==> src/rtl/button_pulse_conditioner.sv <==
// Raw push-button to clean one-cycle pulse: 2-flop synchronizer, debounce FSM, one-shot.
// Optional auto-repeat while held is enabled by defining BUTTON_PULSE_AUTO_REPEAT_EN.
module button_pulse_conditioner #(
    parameter int DEBOUNCE_CYCLES = 1000000,
    parameter int CNT_W           = 20,
    parameter int REPEAT_DELAY    = 50000000,
    parameter int REPEAT_PERIOD   = 20000000
) (
    input  logic clk,
    input  logic reset,
    input  logic button_in,
    output logic pulse,
    output logic button_level
);

    typedef enum logic [1:0] {
        IDLE         = 2'd0,
        PRESS_WAIT   = 2'd1,
        PRESSED      = 2'd2,
        RELEASE_WAIT = 2'd3
    } state_t;

    localparam logic [CNT_W-1:0] CNT_ZERO = {CNT_W{1'b0}};
    localparam logic [CNT_W-1:0] CNT_ONE  = {{(CNT_W-1){1'b0}}, 1'b1};
    localparam logic [CNT_W-1:0] DB_LAST  = CNT_W'(DEBOUNCE_CYCLES - 1);

    if (DEBOUNCE_CYCLES < 2 || (64'd1 << CNT_W) <= 64'(DEBOUNCE_CYCLES)
        || REPEAT_DELAY < 1 || REPEAT_PERIOD < 1) begin : g_bad_cfg
        $error("button_pulse_conditioner: illegal parameter set");
    end

`ifdef BUTTON_PULSE_AUTO_REPEAT_EN
    localparam logic [CNT_W-1:0] RD_LAST = CNT_W'(REPEAT_DELAY - 1);
    localparam logic [CNT_W-1:0] RP_LAST = CNT_W'(REPEAT_PERIOD - 1);

    if ((64'd1 << CNT_W) <= 64'(REPEAT_DELAY) || (64'd1 << CNT_W) <= 64'(REPEAT_PERIOD)) begin : g_bad_rpt
        $error("button_pulse_conditioner: CNT_W too small for repeat timing");
    end

    logic repeating_r;
    logic repeating_s;
`endif

    logic [1:0]       sync_r;
    logic             btn_s;
    state_t           state_r;
    state_t           state_s;
    logic [CNT_W-1:0] cnt_r;
    logic [CNT_W-1:0] cnt_s;
    logic             pulse_r;
    logic             pulse_s;
    logic             level_r;
    logic             level_s;

    assign btn_s        = sync_r[1];
    assign pulse        = pulse_r;
    assign button_level = level_r;

    // Two-flop synchronizer for the asynchronous button input
    always_ff @(posedge clk or negedge reset) begin
        if (!reset) begin
            sync_r <= 2'b00;
        end else begin
            sync_r <= {sync_r[0], button_in};
        end
    end

    // Debounce state, stable-time counter and registered outputs
    always_ff @(posedge clk or negedge reset) begin
        if (!reset) begin
            state_r     <= IDLE;
            cnt_r       <= CNT_ZERO;
            pulse_r     <= 1'b0;
            level_r     <= 1'b0;
`ifdef BUTTON_PULSE_AUTO_REPEAT_EN
            repeating_r <= 1'b0;
`endif
        end else begin
            state_r     <= state_s;
            cnt_r       <= cnt_s;
            pulse_r     <= pulse_s;
            level_r     <= level_s;
`ifdef BUTTON_PULSE_AUTO_REPEAT_EN
            repeating_r <= repeating_s;
`endif
        end
    end

    // Next-state, counter and strobe decode; counter is cleared on every state change
    always_comb begin
        state_s     = state_r;
        cnt_s       = cnt_r;
        pulse_s     = 1'b0;
        level_s     = level_r;
`ifdef BUTTON_PULSE_AUTO_REPEAT_EN
        repeating_s = repeating_r;
`endif
        case (state_r)
            IDLE: begin
                if (btn_s) begin
                    state_s = PRESS_WAIT;
                    cnt_s   = CNT_ZERO;
                end else begin
                    state_s = IDLE;
                    cnt_s   = CNT_ZERO;
                end
            end
            PRESS_WAIT: begin
                if (!btn_s) begin
                    state_s = IDLE;
                    cnt_s   = CNT_ZERO;
                end else if (cnt_r == DB_LAST) begin
                    state_s = PRESSED;
                    cnt_s   = CNT_ZERO;
                    pulse_s = 1'b1;
                    level_s = 1'b1;
`ifdef BUTTON_PULSE_AUTO_REPEAT_EN
                    repeating_s = 1'b0;
`endif
                end else begin
                    cnt_s = cnt_r + CNT_ONE;
                end
            end
            PRESSED: begin
                if (!btn_s) begin
                    state_s = RELEASE_WAIT;
                    cnt_s   = CNT_ZERO;
`ifdef BUTTON_PULSE_AUTO_REPEAT_EN
                    repeating_s = 1'b0;
`endif
                end else begin
`ifdef BUTTON_PULSE_AUTO_REPEAT_EN
                    // First repeat after the long delay, then at the shorter period
                    if ((!repeating_r && cnt_r == RD_LAST) || (repeating_r && cnt_r == RP_LAST)) begin
                        pulse_s     = 1'b1;
                        cnt_s       = CNT_ZERO;
                        repeating_s = 1'b1;
                    end else begin
                        cnt_s = cnt_r + CNT_ONE;
                    end
`else
                    cnt_s = CNT_ZERO;
`endif
                end
            end
            RELEASE_WAIT: begin
                if (btn_s) begin
                    state_s = PRESSED;
                    cnt_s   = CNT_ZERO;
`ifdef BUTTON_PULSE_AUTO_REPEAT_EN
                    repeating_s = 1'b0;
`endif
                end else if (cnt_r == DB_LAST) begin
                    state_s = IDLE;
                    cnt_s   = CNT_ZERO;
                    level_s = 1'b0;
                end else begin
                    cnt_s = cnt_r + CNT_ONE;
                end
            end
            default: begin
                state_s = IDLE;
                cnt_s   = CNT_ZERO;
                level_s = 1'b0;
            end
        endcase
    end

endmodule

==> config.mk <==
export PLATFORM = asap7
export DESIGN_NAME = button_pulse_conditioner
export DESIGN_NICKNAME = d
export VERILOG_FILES = /design/src/rtl/button_pulse_conditioner.sv
export SDC_FILE = /design/constraint.sdc
export NUM_CORES = 1
export LEC_CHECK = 0
export BUFFER_PORTS_ARGS = -buffer_cell BUFx3_ASAP7_75t_R
export CORE_MARGIN = 1
export CORE_UTILIZATION = 42
export CORNER = WC
export DETAILED_ROUTE_END_ITERATION = 8
export HOLD_SLACK_MARGIN = 3.0
export MAX_ROUTING_LAYER = M5
export SETUP_SLACK_MARGIN = 30.0
export SYNTH_ARGS = -nofsm -noshare
export SYNTH_HDL_FRONTEND = slang
export SYNTH_SLANG_ARGS = --single-unit
==> constraint.sdc <==
# times in ps, capacitances in fF
create_clock -name clk -period 720 [get_ports clk]
set_input_delay 0 -clock clk [delete_from_list [all_inputs] [get_ports clk]]
set_output_delay 0 -clock clk [all_outputs]
set_load 2 [all_outputs]
== After elaboration in Yosys (flattened, before gate mapping) ==
Index checks and enable logic that the tools add are counted.
Widths: inputs -> output; s select.

* Add/subtract/negate cells: 1
* Equality and inequality tests: 11
* Mux-type cells: 19
* Reductions and logical operators: 5

{| class="wikitable"
|+ Operators by type and width
! operator !! count
|-
| $mux 20 || 3
|-
| $pmux 20 s3 || 1
|-
| $add 20x1->20 const B || 1
|-
| $eq 20x20->1 const B || 1
|-
| $mux 2 || 5
|-
| $ne 2x2->1 const B || 5
|-
| $mux 1 || 8
|-
| $pmux 2 s4 || 1
|-
| $ne 3x3->1 const B || 2
|-
| $reduce_and 5->1 || 1
|-
| $eq 2x2->1 const B || 2
|-
| $reduce_and 3->1 || 1
|-
| $eq 2x1->1 const B || 1
|-
| $logic_not 2->1 || 1
|-
| $pmux 1 s2 || 1
|-
| $reduce_bool 2->1 || 1
|-
| $reduce_or 2->1 || 1
|}

* Flip-flop bits (word level): 26
* Output and inout port bits: 2
* Word-level logic and storage cells: 41

== Logic depth before layout (Yosys ltp) ==
Gate-level depths: netlist of the first run.

* Depth in word-level cells: 4
* Depth in mapped cells: 6

== Worst setup path after synthesis of the first run ==
OpenSTA, ideal clock, no wires.

* Path kind: register -> register
* Start point: register cnt_r[1]
* End point: register level_r (netlist: button_level)
* Data arrival time: 449.0 ps
* Data required time: 709.4 ps
* Path slack: 260.5 ps
* Stages on the path, launching flop included: 6
* Period minus slack after synthesis: 459.5 ps
* Path through: DFFASRHQNx1 > OR5x2 > OR5x1 > OR5x1 > OA211x2 > BUFx6f

* Cells in the longest elaborated chain, start to end: 3

{| class="wikitable"
|+ Ends and longest elaborated chain
! element !! line !! RTL
|-
| start: declaration || 48 || <nowiki>logic [CNT_W-1:0] cnt_r;</nowiki>
|-
| start signal: assignment || 80 || <nowiki>cnt_r <= cnt_s;</nowiki>
|-
| $eq 20x20->1 * || 112, 153 ||
|-
| $ne 2x2->1 (no source line) || - ||
|-
| $reduce_and 5->1 (no source line) * || - ||
|-
| end signal: assignment || 82 || <nowiki>level_r <= level_s;</nowiki>
|-
| end: declaration || 52 || <nowiki>logic level_r;</nowiki>
|}

Mark *: on every way between the ends. The rest lies on a longest branch, timed or not.
A chain may end at the register's enable or synchronous reset.

== Worst setup path after layout of the first run ==
* Start point: register cnt_r[0]
* End point: register cnt_r[11]

* Cells in the longest elaborated chain, start to end: 4

{| class="wikitable"
|+ Ends and longest elaborated chain
! element !! line !! RTL
|-
| $add 20x1->20 / $eq 20x20->1 (equally long branches) || - ||
|-
| $mux 20 * || 112, 153 ||
|-
| $mux 20 (on tied branches) || 109, 147 ||
|-
| $pmux 20 s3 * || 98 || <nowiki>case (state_r)</nowiki>
|-
| named net cnt_s[11] || 49 || <nowiki>logic [CNT_W-1:0] cnt_s;</nowiki>
|}

Mark *: on every way through the listed nets, which the timed path passes. The rest lies on a longest branch.

==> key figures, run 1 <==
Run status
  • Status: finished, final reports clean

Critical path
  • Startpoint types: flop
  • FF-to-FF setup slack: 247 ps
  • R2r worst-path depth: 4
  • Worst setup endpoint: cnt_r[11]
  • CP arrival: 528 ps
  • Worst reg2reg endpoint: cnt_r[11]
  • CP peak stage delay: 134 ps
  • Critical path origin: cnt_r[0]
  • Critical path data required time: 775 ps
  • CP max stage cell: DFFASRHQNx1
  • Critical path depth: 4
  • Crit path max fanout: 10
  • Worst path buffer plus inverter count: 0
  • Path type of the worst setup path: flop to flop
  • CP delay by family, top: simple AND/OR/NAND/NOR gates
  • Reg2reg start: cnt_r[0]
  • Worst path cell trace: OR4x1 > OR5x1 > XNOR2x2 > AND2x2
  • CP Capture Type: flop

Die
  • Core outline area: 50.0 um2
  • Initial Utilization: 43.2%
  • I/O pin count: 5
  • Die Ht: 9.17 um
  • Die area: 84.1 um2
  • Chip width: 9.17 um
  • Core Rows: 26

Timing
  • Slew headroom: 43.5%
  • Final Skew: 6.88 ps
  • Final-report max-slew violation count: 0
  • Sum Neg Setup Slack: 0 ps
  • Worst slew pin tran: 181 ps
  • Count of final setup violators: 0
  • Final setup margin: 247 ps
  • Hold Violations, Final: 0
  • Setup repair after global routing missed its margin: no
  • Min Clock Period, post-route: 473 ps
  • Fmax: 2.11 GHz
  • Final Cycle Share: 65.7%

Power and ir drop
  • Cell Pwr Density: 1450 nW/um2
  • LEAKAGE: 0.218 uW
  • Power consumption: 35.8 uW
  • Peak supply drop: 0.441 mV

Yosys
  • Top post-synthesis cells by count: DFFASRHQNx1 (26), INVx1 (22), AND3x1 (16)
  • Synthesis Warnings: 1
  • Synthesized area: 21.6 um2
  • Ranking of synthesized cells by area: DFFASRHQNx1 (46%), AO31x2 (7.6%), AND3x1 (6.5%)
  • Synth Register Bits: 26
  • Largest area contributor in the netlist: DFFASRHQNx1
  • Syn Inst Count: 146
  • Ys flop type: DFFASRHQNx1
  • Post-synth ARST share: 100%
  • Top-count cell post-synth: DFFASRHQNx1
  • Share of the synthesized area in the top cell type: 45.6%
  • Avg Synthesized Cell Area: 0.148 um2
  • Synth cell types: 30
  • Sequential-to-total area share from yosys stat: 45.6%

Routing
  • DRT iter0 DRCs: 20
  • DR pass1 iterations: 2
  • Post-route ant nets: 0
  • Via count: 1,448
  • WL/cell: 1.66 um
  • Total wire length: 380 um
  • DRC Markers: 0
  • Via density per instance: 6.32

Place
  • Routability cong.: 0.593
  • DP Worst Slack: 254 ps
  • Port bufs: 4
  • DP HPWL: 277 um
  • Inst Count DP: 219

Clocking
  • Max H-tree Level: 1
  • CTS tree: done
  • Clock Latency Late Sink: 73 ps
  • Clk root buf: BUFx2
  • Max clock buf depth: 2
  • Postcts setup bufs: 0
  • PostCTS Resize Cnt: 0
  • Clock transition at path regs: 63 ps
  • CTS sink cnt: 26
  • Num CTS Buffers: 3
  • Hold Buf Count CTS: 7

Global route
  • Tot GR Track Use: 7.35%
  • Largest net degree at the start of global routing: 27
  • Vias in the first global route: 1,306
  • Grt ovf: 0
  • Global-route wire length before repair: 619 um

Layout
  • Util after Layout: 49.2%
  • Post-route insts no fill: 229
  • Layout area overhead: 14.0%
  • Share of cells above drive strength 1: 23.2%
  • Final net count: 182
  • Ant. Diodes: 0

Worst hold path
  • Worst hold path type: primary input to asynchronous set/reset pin

Flow run
  • Max Cap Viol: 0
==> worst min-delay path by stage <==
stage,from,endpoint,slack [ps],cells past startpoint
3_3_place_gp,button_in,sync_r[0],5,1
2_1_floorplan,reset,button_level,-28,0
4_1_cts,reset,cnt_r[2],10,4
3_5_place_dp,button_in,sync_r[0],5,1
6_report,reset,cnt_r[0],9,4
5_1_grt,reset,cnt_r[0],13,4
==> routing by layer <==
| metal | track usage [%] | wire length, um | vias up |
|---|---|---|---|
| M1 | - | - | 549 |
| M5 | 1.45 | 6 | 0 |
| M7 | - | 0 | - |
| M2 | 13.8 | 162 | 839 |
| M3 | 11.2 | 193 | 54 |
| M4 | 1.01 | 18 | 6 |
| M6 | - | 0 | 0 |
==> registers in the layout (all words and copies together), names as in the netlist <==
name          cells
cnt_r            20
state_r           2
sync_r            2
button_level      1
pulse             1
==> cell families (layout without fill, tap and decap cells) <==
family                    Yosys count  in the layout  synth area share [%]
and+or+nand+nor                    67             67                  30.5
buffers and inverters              32             38                  8.24
DFF                                26             26                  45.6
AOI/OAI and AO/OA                  16             16                  12.5
xor gates and xnor gates            4              4                  2.97
other                               1             26                 0.203
==> area by class of cell <==
cell class	instances	area [um2]
repair buffers	11	0.860
flip-flops and latches	26	9.86
multi-input cells	87	9.91
well taps	52	1.52
fillers	256	25.4
inverters	24	1.12
clock buffers	3	0.219
tie cells	26	1.14
==> metrics by stage <==
stage               hold WS [ps]  cell area [um2]
global route                13.1             24.6
finish                      9.18             24.6
global placement            4.60             23.9
detailed placement          4.86             23.9
floorplan                  -28.2             22.7
CTS                         9.70             24.6
==> where the power goes <==
group	switching, uW	total (uW)	internal [uW]	leakage, uW
combinational	2.19	3.42	1.07	0.167
sequential	0.358	19.8	19.4	0.0490
clock	9.24	12.6	3.39	0.00283
total	11.8	35.8	23.8	0.218
==> worst reg2reg max path, delay by kind of cell, from the launching register on <==
family | cells | stage delay (ps)
xor+xnor | 1 | 60
flops | 1 | 134
simple gates | 3 | 261
==> cell usage in the layout (no fill, tap or decap), types with 5 or more instances in the layout <==
| cell | n |
|---|---|
| DFFASRHQNx1 | 26 |
| AND3x1 | 16 |
| OR5x1 | 5 |
| OR3x1 | 10 |
| BUFx2 | 10 |
| AO31x2 | 7 |
| NOR2x1 | 5 |
| AND5x1 | 5 |
| NAND2x1 | 5 |
| TIEHIx1 | 26 |
| INVx1 | 22 |
| OR4x1 | 7 |
Power figures use the tool's default switching activity.
==> run 2: changes to the inputs <==
clock period = 481 ps   (was 720 ps; I/O delays follow)
==> key figures, run 2 (synthesis results as in run 1) <==
Layout
  • Layout area overhead: 19.2%
  • Final net count: 195 (+7.1%)
  • Layout filler cell count: 261 (+2.0%)
  • Biggest register: cnt_r
  • Final instance area: 25.7 um2 (+4.6%)
  • Post-route insts no fill: 243 (+6.1%)
  • Largest regs: cnt_r (20), state_r (2), sync_r (2)
  • Ant. Diodes: 0 (unchanged)
  • Max reg flops: 20 (unchanged)
  • Share of cells above drive strength 1: 28.8% (+5.6 points)
  • Commonest cells after routing, fill and taps aside: DFFASRHQNx1 (26), TIEHIx1 (26), BUFx2 (23)

Critical path
  • Startpoint types: flop
  • CP peak stage delay: 118 ps (-16 ps)
  • Worst path buffer plus inverter count: 0 (unchanged)
  • CP delay by family, top: simple AND/OR/NAND/NOR gates
  • CP Capture Type: flop
  • Critical path data required time: 557 ps (-218 ps)
  • Worst path cell trace: OR5x2 > OR5x1 > OA31x2 > OA211x2
  • Crit path max fanout: 15 (+5)
  • Path type of the worst setup path: flop to flop
  • CP arrival: 516 ps (-12 ps)
  • CP max stage cell: DFFASRHQNx1

Place
  • Port bufs: 4 (unchanged)
  • Area of placed instances: 24.8 um2 (+3.7%)
  • Inst Count DP: 231 (+5.5%)
  • Routability cong.: 0.548 (-7.6%)
  • DP HPWL: 283 um (+2.0%)

Timing
  • Final Cycle Share: 91.6% (+26 points)
  • Min Clock Period, post-route: 441 ps (-32.6 ps)
  • Final hold slack: 7.88 ps (-1.30 ps)
  • Hold Violations, Final: 0 (unchanged)
  • Worst slew pin tran: 172 ps (-9.14 ps)
  • Final Skew: 7.90 ps (+1.03 ps)
  • Sum Neg Setup Slack: 0 ps (unchanged)
  • Final-report max-slew violation count: 0 (unchanged)
  • Fmax: 2.27 GHz (+7.4%)
  • Slew headroom: 46.4% (+2.9 points)
  • Setup repair after global routing missed its margin: no
  • Count of final setup violators: 0 (unchanged)

Routing
  • Via count: 1,506 (+4.0%)
  • DR pass1 iterations: 2 (unchanged)
  • Post-route ant nets: 0 (unchanged)
  • Total wire length: 377 um (-0.79%)
  • Via density per instance: 6.20 (-2.0%)
  • WL/cell: 1.55 um (-6.5%)
  • DRT iter0 DRCs: 33 (+65%)
  • DRC Markers: 0 (unchanged)

Die
  • Core outline area: 50.0 um2 (unchanged)
  • I/O pin count: 5 (unchanged)
  • Die Ht: 9.17 um (unchanged)
  • Initial Utilization: 43.2% (unchanged)
  • Die area: 84.1 um2 (unchanged)
  • Chip width: 9.17 um (unchanged)
  • Core Rows: 26 (unchanged)

Clocking
  • Clk root buf: BUFx2
  • Clock Latency Late Sink: 76 ps (+3 ps)
  • Num CTS Buffers: 3 (unchanged)
  • CTS tree: done
  • Clock transition at path regs: 67 ps (+5 ps)
  • PostCTS Resize Cnt: 0 (unchanged)
  • CTS sink cnt: 26 (unchanged)
  • Max H-tree Level: 1 (unchanged)
  • Max clock buf depth: 2 (unchanged)

Power and ir drop
  • LEAKAGE: 0.242 uW (+11%)
  • Peak supply drop: 0.811 mV (+84%)
  • Cell Pwr Density: 2330 nW/um2 (+60%)

Global route
  • Tot GR Track Use: 7.45% (+0.097 points)
  • Vias in the first global route: 1,357 (+3.9%)
  • Global-route wire length before repair: 630 um (+1.8%)
  • Largest net degree at the start of global routing: 27 (unchanged)
  • Grt ovf: 0 (unchanged)

Worst hold path
  • Worst hold path type: primary input to asynchronous set/reset pin

Flow run
  • Max Cap Viol: 0 (unchanged)

Run status
  • Status: finished, final reports clean
==> run 2: cell count changes in the layout (fill, tap and decap cells not counted), sizes merged <==
cell,delta
BUF,+14
==> run 2: what timing repair did <==
action,in CTS,in global routing
setup endpoints to repair,0,1
hold endpoints to repair,27,0
hold buffers,7,0
setup buffers,0,1
==> run 2: final timing paths <==
path / startpoint / to / slack, ps / cells after the start
setup / recovery: cnt_r[3] / cnt_r[7] / 40 / 4
hold / removal: reset / cnt_r[5] / 8 / 4
setup reg to reg: cnt_r[3] / cnt_r[7] / 40 / 4
hold reg to reg: sync_r[0] / sync_r[1] / 65 / 1
max in group asynchronous: reset / cnt_r[17] / 427 / 4
min in group clk: button_in / sync_r[0] / 14 / 5
==> run 2: metrics by stage <==
step	utilization [%]	setup slack [ps]	power, uW
after floorplan	-	23.7	33.4
after global placement	49.5	42.3	34.9
after detailed placement	49.5	38.7	35.0
after CTS	51.3	34.9	60.8
after global routing	51.5	31.2	62.6
final	51.5	40.5	60.1
==> run 2: power breakdown <==
part           total (uW)  switching, uW  internal (uW)
combinational        5.38           3.45           1.74
sequential           29.4          0.383           29.0
clock                25.3           14.8           10.5
==> run 2: routing by layer <==
layer / wire length (um) / track usage (%) / share of wire (%) / vias up
M4: 23 / 1.01 / 6.1 / 9
M5: 8 / 2.05 / 2.1 / 0
M1: - / - / - / 576
M7: 0 / - / 0 / -
M2: 159 / 13.9 / 42 / 835
M6: 0 / - / 0 / 0
M3: 185 / 10.9 / 49 / 86
==> run 2: layout make-up <==
class / count / area (um2) / area share, %
Clock buffer: 4 / 0.394 / 1.53
Timing Repair Buffer: 24 / 1.81 / 7.02
Tie cell: 26 / 1.14 / 4.42
Inverter: 24 / 1.12 / 4.36
Tap cell: 52 / 1.52 / 5.89
Sequential cell: 26 / 9.86 / 38.3
Multi-Input combinational cell: 87 / 9.91 / 38.5
==> run 2: worst register-to-register path, delay by kind of cell (launching register included) <==
kind | cells | stage delay [ps]
AND/OR/NAND/NOR | 2 | 181
AO/OA/AOI/OAI | 2 | 143
flip-flops | 1 | 118
==> run 3: changes to the inputs <==
REMOVE_ABC_BUFFERS = 1   (was unset)
==> key figures, run 3 (synthesis results as in run 1) <==
Timing
  • Final Cycle Share: 92.3% (+0.76 points)
  • Min Clock Period, post-route: 444 ps (+3.67 ps)
  • Fmax: 2.25 GHz (-0.83%)
  • Count of final setup violators: 0 (unchanged)
  • Sum Neg Setup Slack: 0 ps (unchanged)
  • Hold Violations, Final: 0 (unchanged)
  • Worst slew pin tran: 183 ps (+11.0 ps)
  • Setup repair after global routing missed its margin: no
  • Final setup margin: 36.8 ps (-3.67 ps)
  • Final-report max-slew violation count: 0 (unchanged)
  • Slew headroom: 42.9% (-3.4 points)
  • Final Skew: 9.01 ps (+1.11 ps)

Clocking
  • PostCTS Resize Cnt: 0 (unchanged)
  • Max clock buf depth: 2 (unchanged)
  • Clk root buf: BUFx2
  • Clock transition at path regs: 71 ps (+3 ps)
  • Num CTS Buffers: 3 (unchanged)
  • Clock Latency Late Sink: 76 ps (about the same)
  • Max H-tree Level: 1 (unchanged)
  • CTS tree: done
  • CTS sink cnt: 26 (unchanged)

Routing
  • DRT iter0 DRCs: 54 (+64%)
  • DRC Markers: 0 (unchanged)
  • DR pass1 iterations: 2 (unchanged)
  • Post-route ant nets: 0 (unchanged)
  • Via density per instance: 6.11 (-1.4%)
  • M3 WL: 198 um (+7.0%)
  • Total wire length: 387 um (+2.7%)
  • Via count: 1,491 (-1.0%)
  • Routed M4 length: 25 um (+8.7%)
  • WL/cell: 1.59 um (+2.2%)
  • Wl on M2: 156 um (-1.9%)

Global route
  • Global-route wire length before repair: 620 um (-1.6%)
  • Grt ovf: 0 (unchanged)
  • Vias in the first global route: 1,361 (+0.29%)
  • Tot GR Track Use: 7.33% (-0.12 points)
  • Largest net degree at the start of global routing: 27 (unchanged)

Place
  • DP HPWL: 297 um (+5.0%)
  • DP Worst Slack: 41.4 ps (+2.70 ps)
  • Routability cong.: 0.576 (+5.2%)
  • Port bufs: 4 (unchanged)

Layout
  • Commonest cells after routing, fill and taps aside: DFFASRHQNx1 (26), TIEHIx1 (26), BUFx2 (23)
  • Max reg flops: 20 (unchanged)
  • Final net count: 196 (+0.51%)
  • Share of cells above drive strength 1: 29.2% (+0.37 points)
  • Util after Layout: 51.4% (about the same)
  • Largest regs: cnt_r (20), state_r (2), sync_r (2)
  • Layout area overhead: 19.2% (about the same)
  • Biggest register: cnt_r
  • Layout filler cell count: 245 (-6.1%)
  • Ant. Diodes: 0 (unchanged)

Critical path
  • CP arrival: 518 ps (+2 ps)
  • Worst reg2reg endpoint: cnt_r[7]
  • Crit path max fanout: 15 (unchanged)
  • CP max stage cell: DFFASRHQNx1
  • CP Capture Type: flop
  • R2r worst-path depth: 4 (unchanged)
  • CP peak stage delay: 118 ps (about the same)
  • Worst path cell trace: OR5x2 > OR5x1 > OA31x2 > OA211x2
  • FF-to-FF setup slack: 37 ps (-4 ps)
  • Startpoint types: flop
  • Path type of the worst setup path: flop to flop
  • Reg2reg start: cnt_r[3]
  • Critical path data required time: 555 ps (-2 ps)

Die
  • Core Rows: 26 (unchanged)
  • I/O pin count: 5 (unchanged)
  • Chip width: 9.17 um (unchanged)
  • Die area: 84.1 um2 (unchanged)
  • Core outline area: 50.0 um2 (unchanged)
  • Die Ht: 9.17 um (unchanged)
  • Initial Utilization: 43.2% (unchanged)

Power and ir drop
  • Peak supply drop: 0.773 mV (-4.6%)
  • LEAKAGE: 0.242 uW (+0.17%)
  • Cell Pwr Density: 2170 nW/um2 (-7.1%)

Run status
  • Status: finished, final reports clean

Worst hold path
  • Worst hold path type: primary input to asynchronous set/reset pin

Flow run
  • Max Cap Viol: 0 (unchanged)
run 3: cell count changes in the layout (fill, tap and decap cells not counted):
| cell | previous run | this run |
|---|---|---|
| BUFx8 | 1 | 0 |
| BUFx3 | 4 | 5 |
| INVx3 | 1 | 2 |
run 3: what timing repair did:
item / 4_1_cts / 5_1_grt
hold endpoints to repair: 27 / 0
setup endpoints to repair: 0 / 1
setup buffers: 0 / 2
hold buffers: 7 / 0
run 3: worst max path at each step:
stage              from         to
6_report       cnt_r[3]   cnt_r[7]
5_1_grt        cnt_r[3]   cnt_r[7]
4_1_cts        cnt_r[2]   cnt_r[7]
3_5_place_dp   cnt_r[2]   cnt_r[7]
3_3_place_gp   cnt_r[2]   cnt_r[7]
2_1_floorplan  cnt_r[0]  cnt_r[11]
run 3: worst max-delay path, delay by kind of cell (launching register included):
family	cells	cell delay [ps]
compound gates	2	144
flops	1	118
simple gates	2	176
run 3: layer usage:
layer / part of all wire [%] / GRT usage [%] / vias to the layer above
M6: 0 / - / 0
M2: 40 / 12.8 / 841
M4: 6.5 / 1.15 / 7
M1: - / - / 578
M5: 1.6 / 1.40 / 0
M3: 51 / 11.8 / 65
M7: 0 / - / -
run 3: report_power, final:
group | internal, uW | total [uW] | switching (uW)
Clock | 5.84 | 21.0 | 15.1
Sequential | 29.0 | 29.4 | 0.361
Combinational | 1.75 | 5.44 | 3.50
Total | 36.6 | 55.8 | 19.0
run 3: final cells by class:
type                    count  area [um2]  area share, %
multi-input cells          87        9.91           38.5
flip-flops and latches     26        9.86           38.3
repair buffers             25        1.90           7.37
well taps                  52        1.52           5.89
tie cells                  26        1.14           4.42
inverters                  24        1.12           4.36
clock buffers               3       0.219          0.850
clock inverters             1      0.0729          0.283
run 3: through the flow:
stage	power, uW	hold WS [ps]	std cells	area [um2]
finish	55.8	5.19	244	25.7
detailed placement	35.0	5.19	231	24.8
floorplan	33.3	-28.2	163	22.0
CTS	56.4	7.90	242	25.6
global placement	35.0	4.88	231	24.8
global route	58.0	6.13	244	25.7
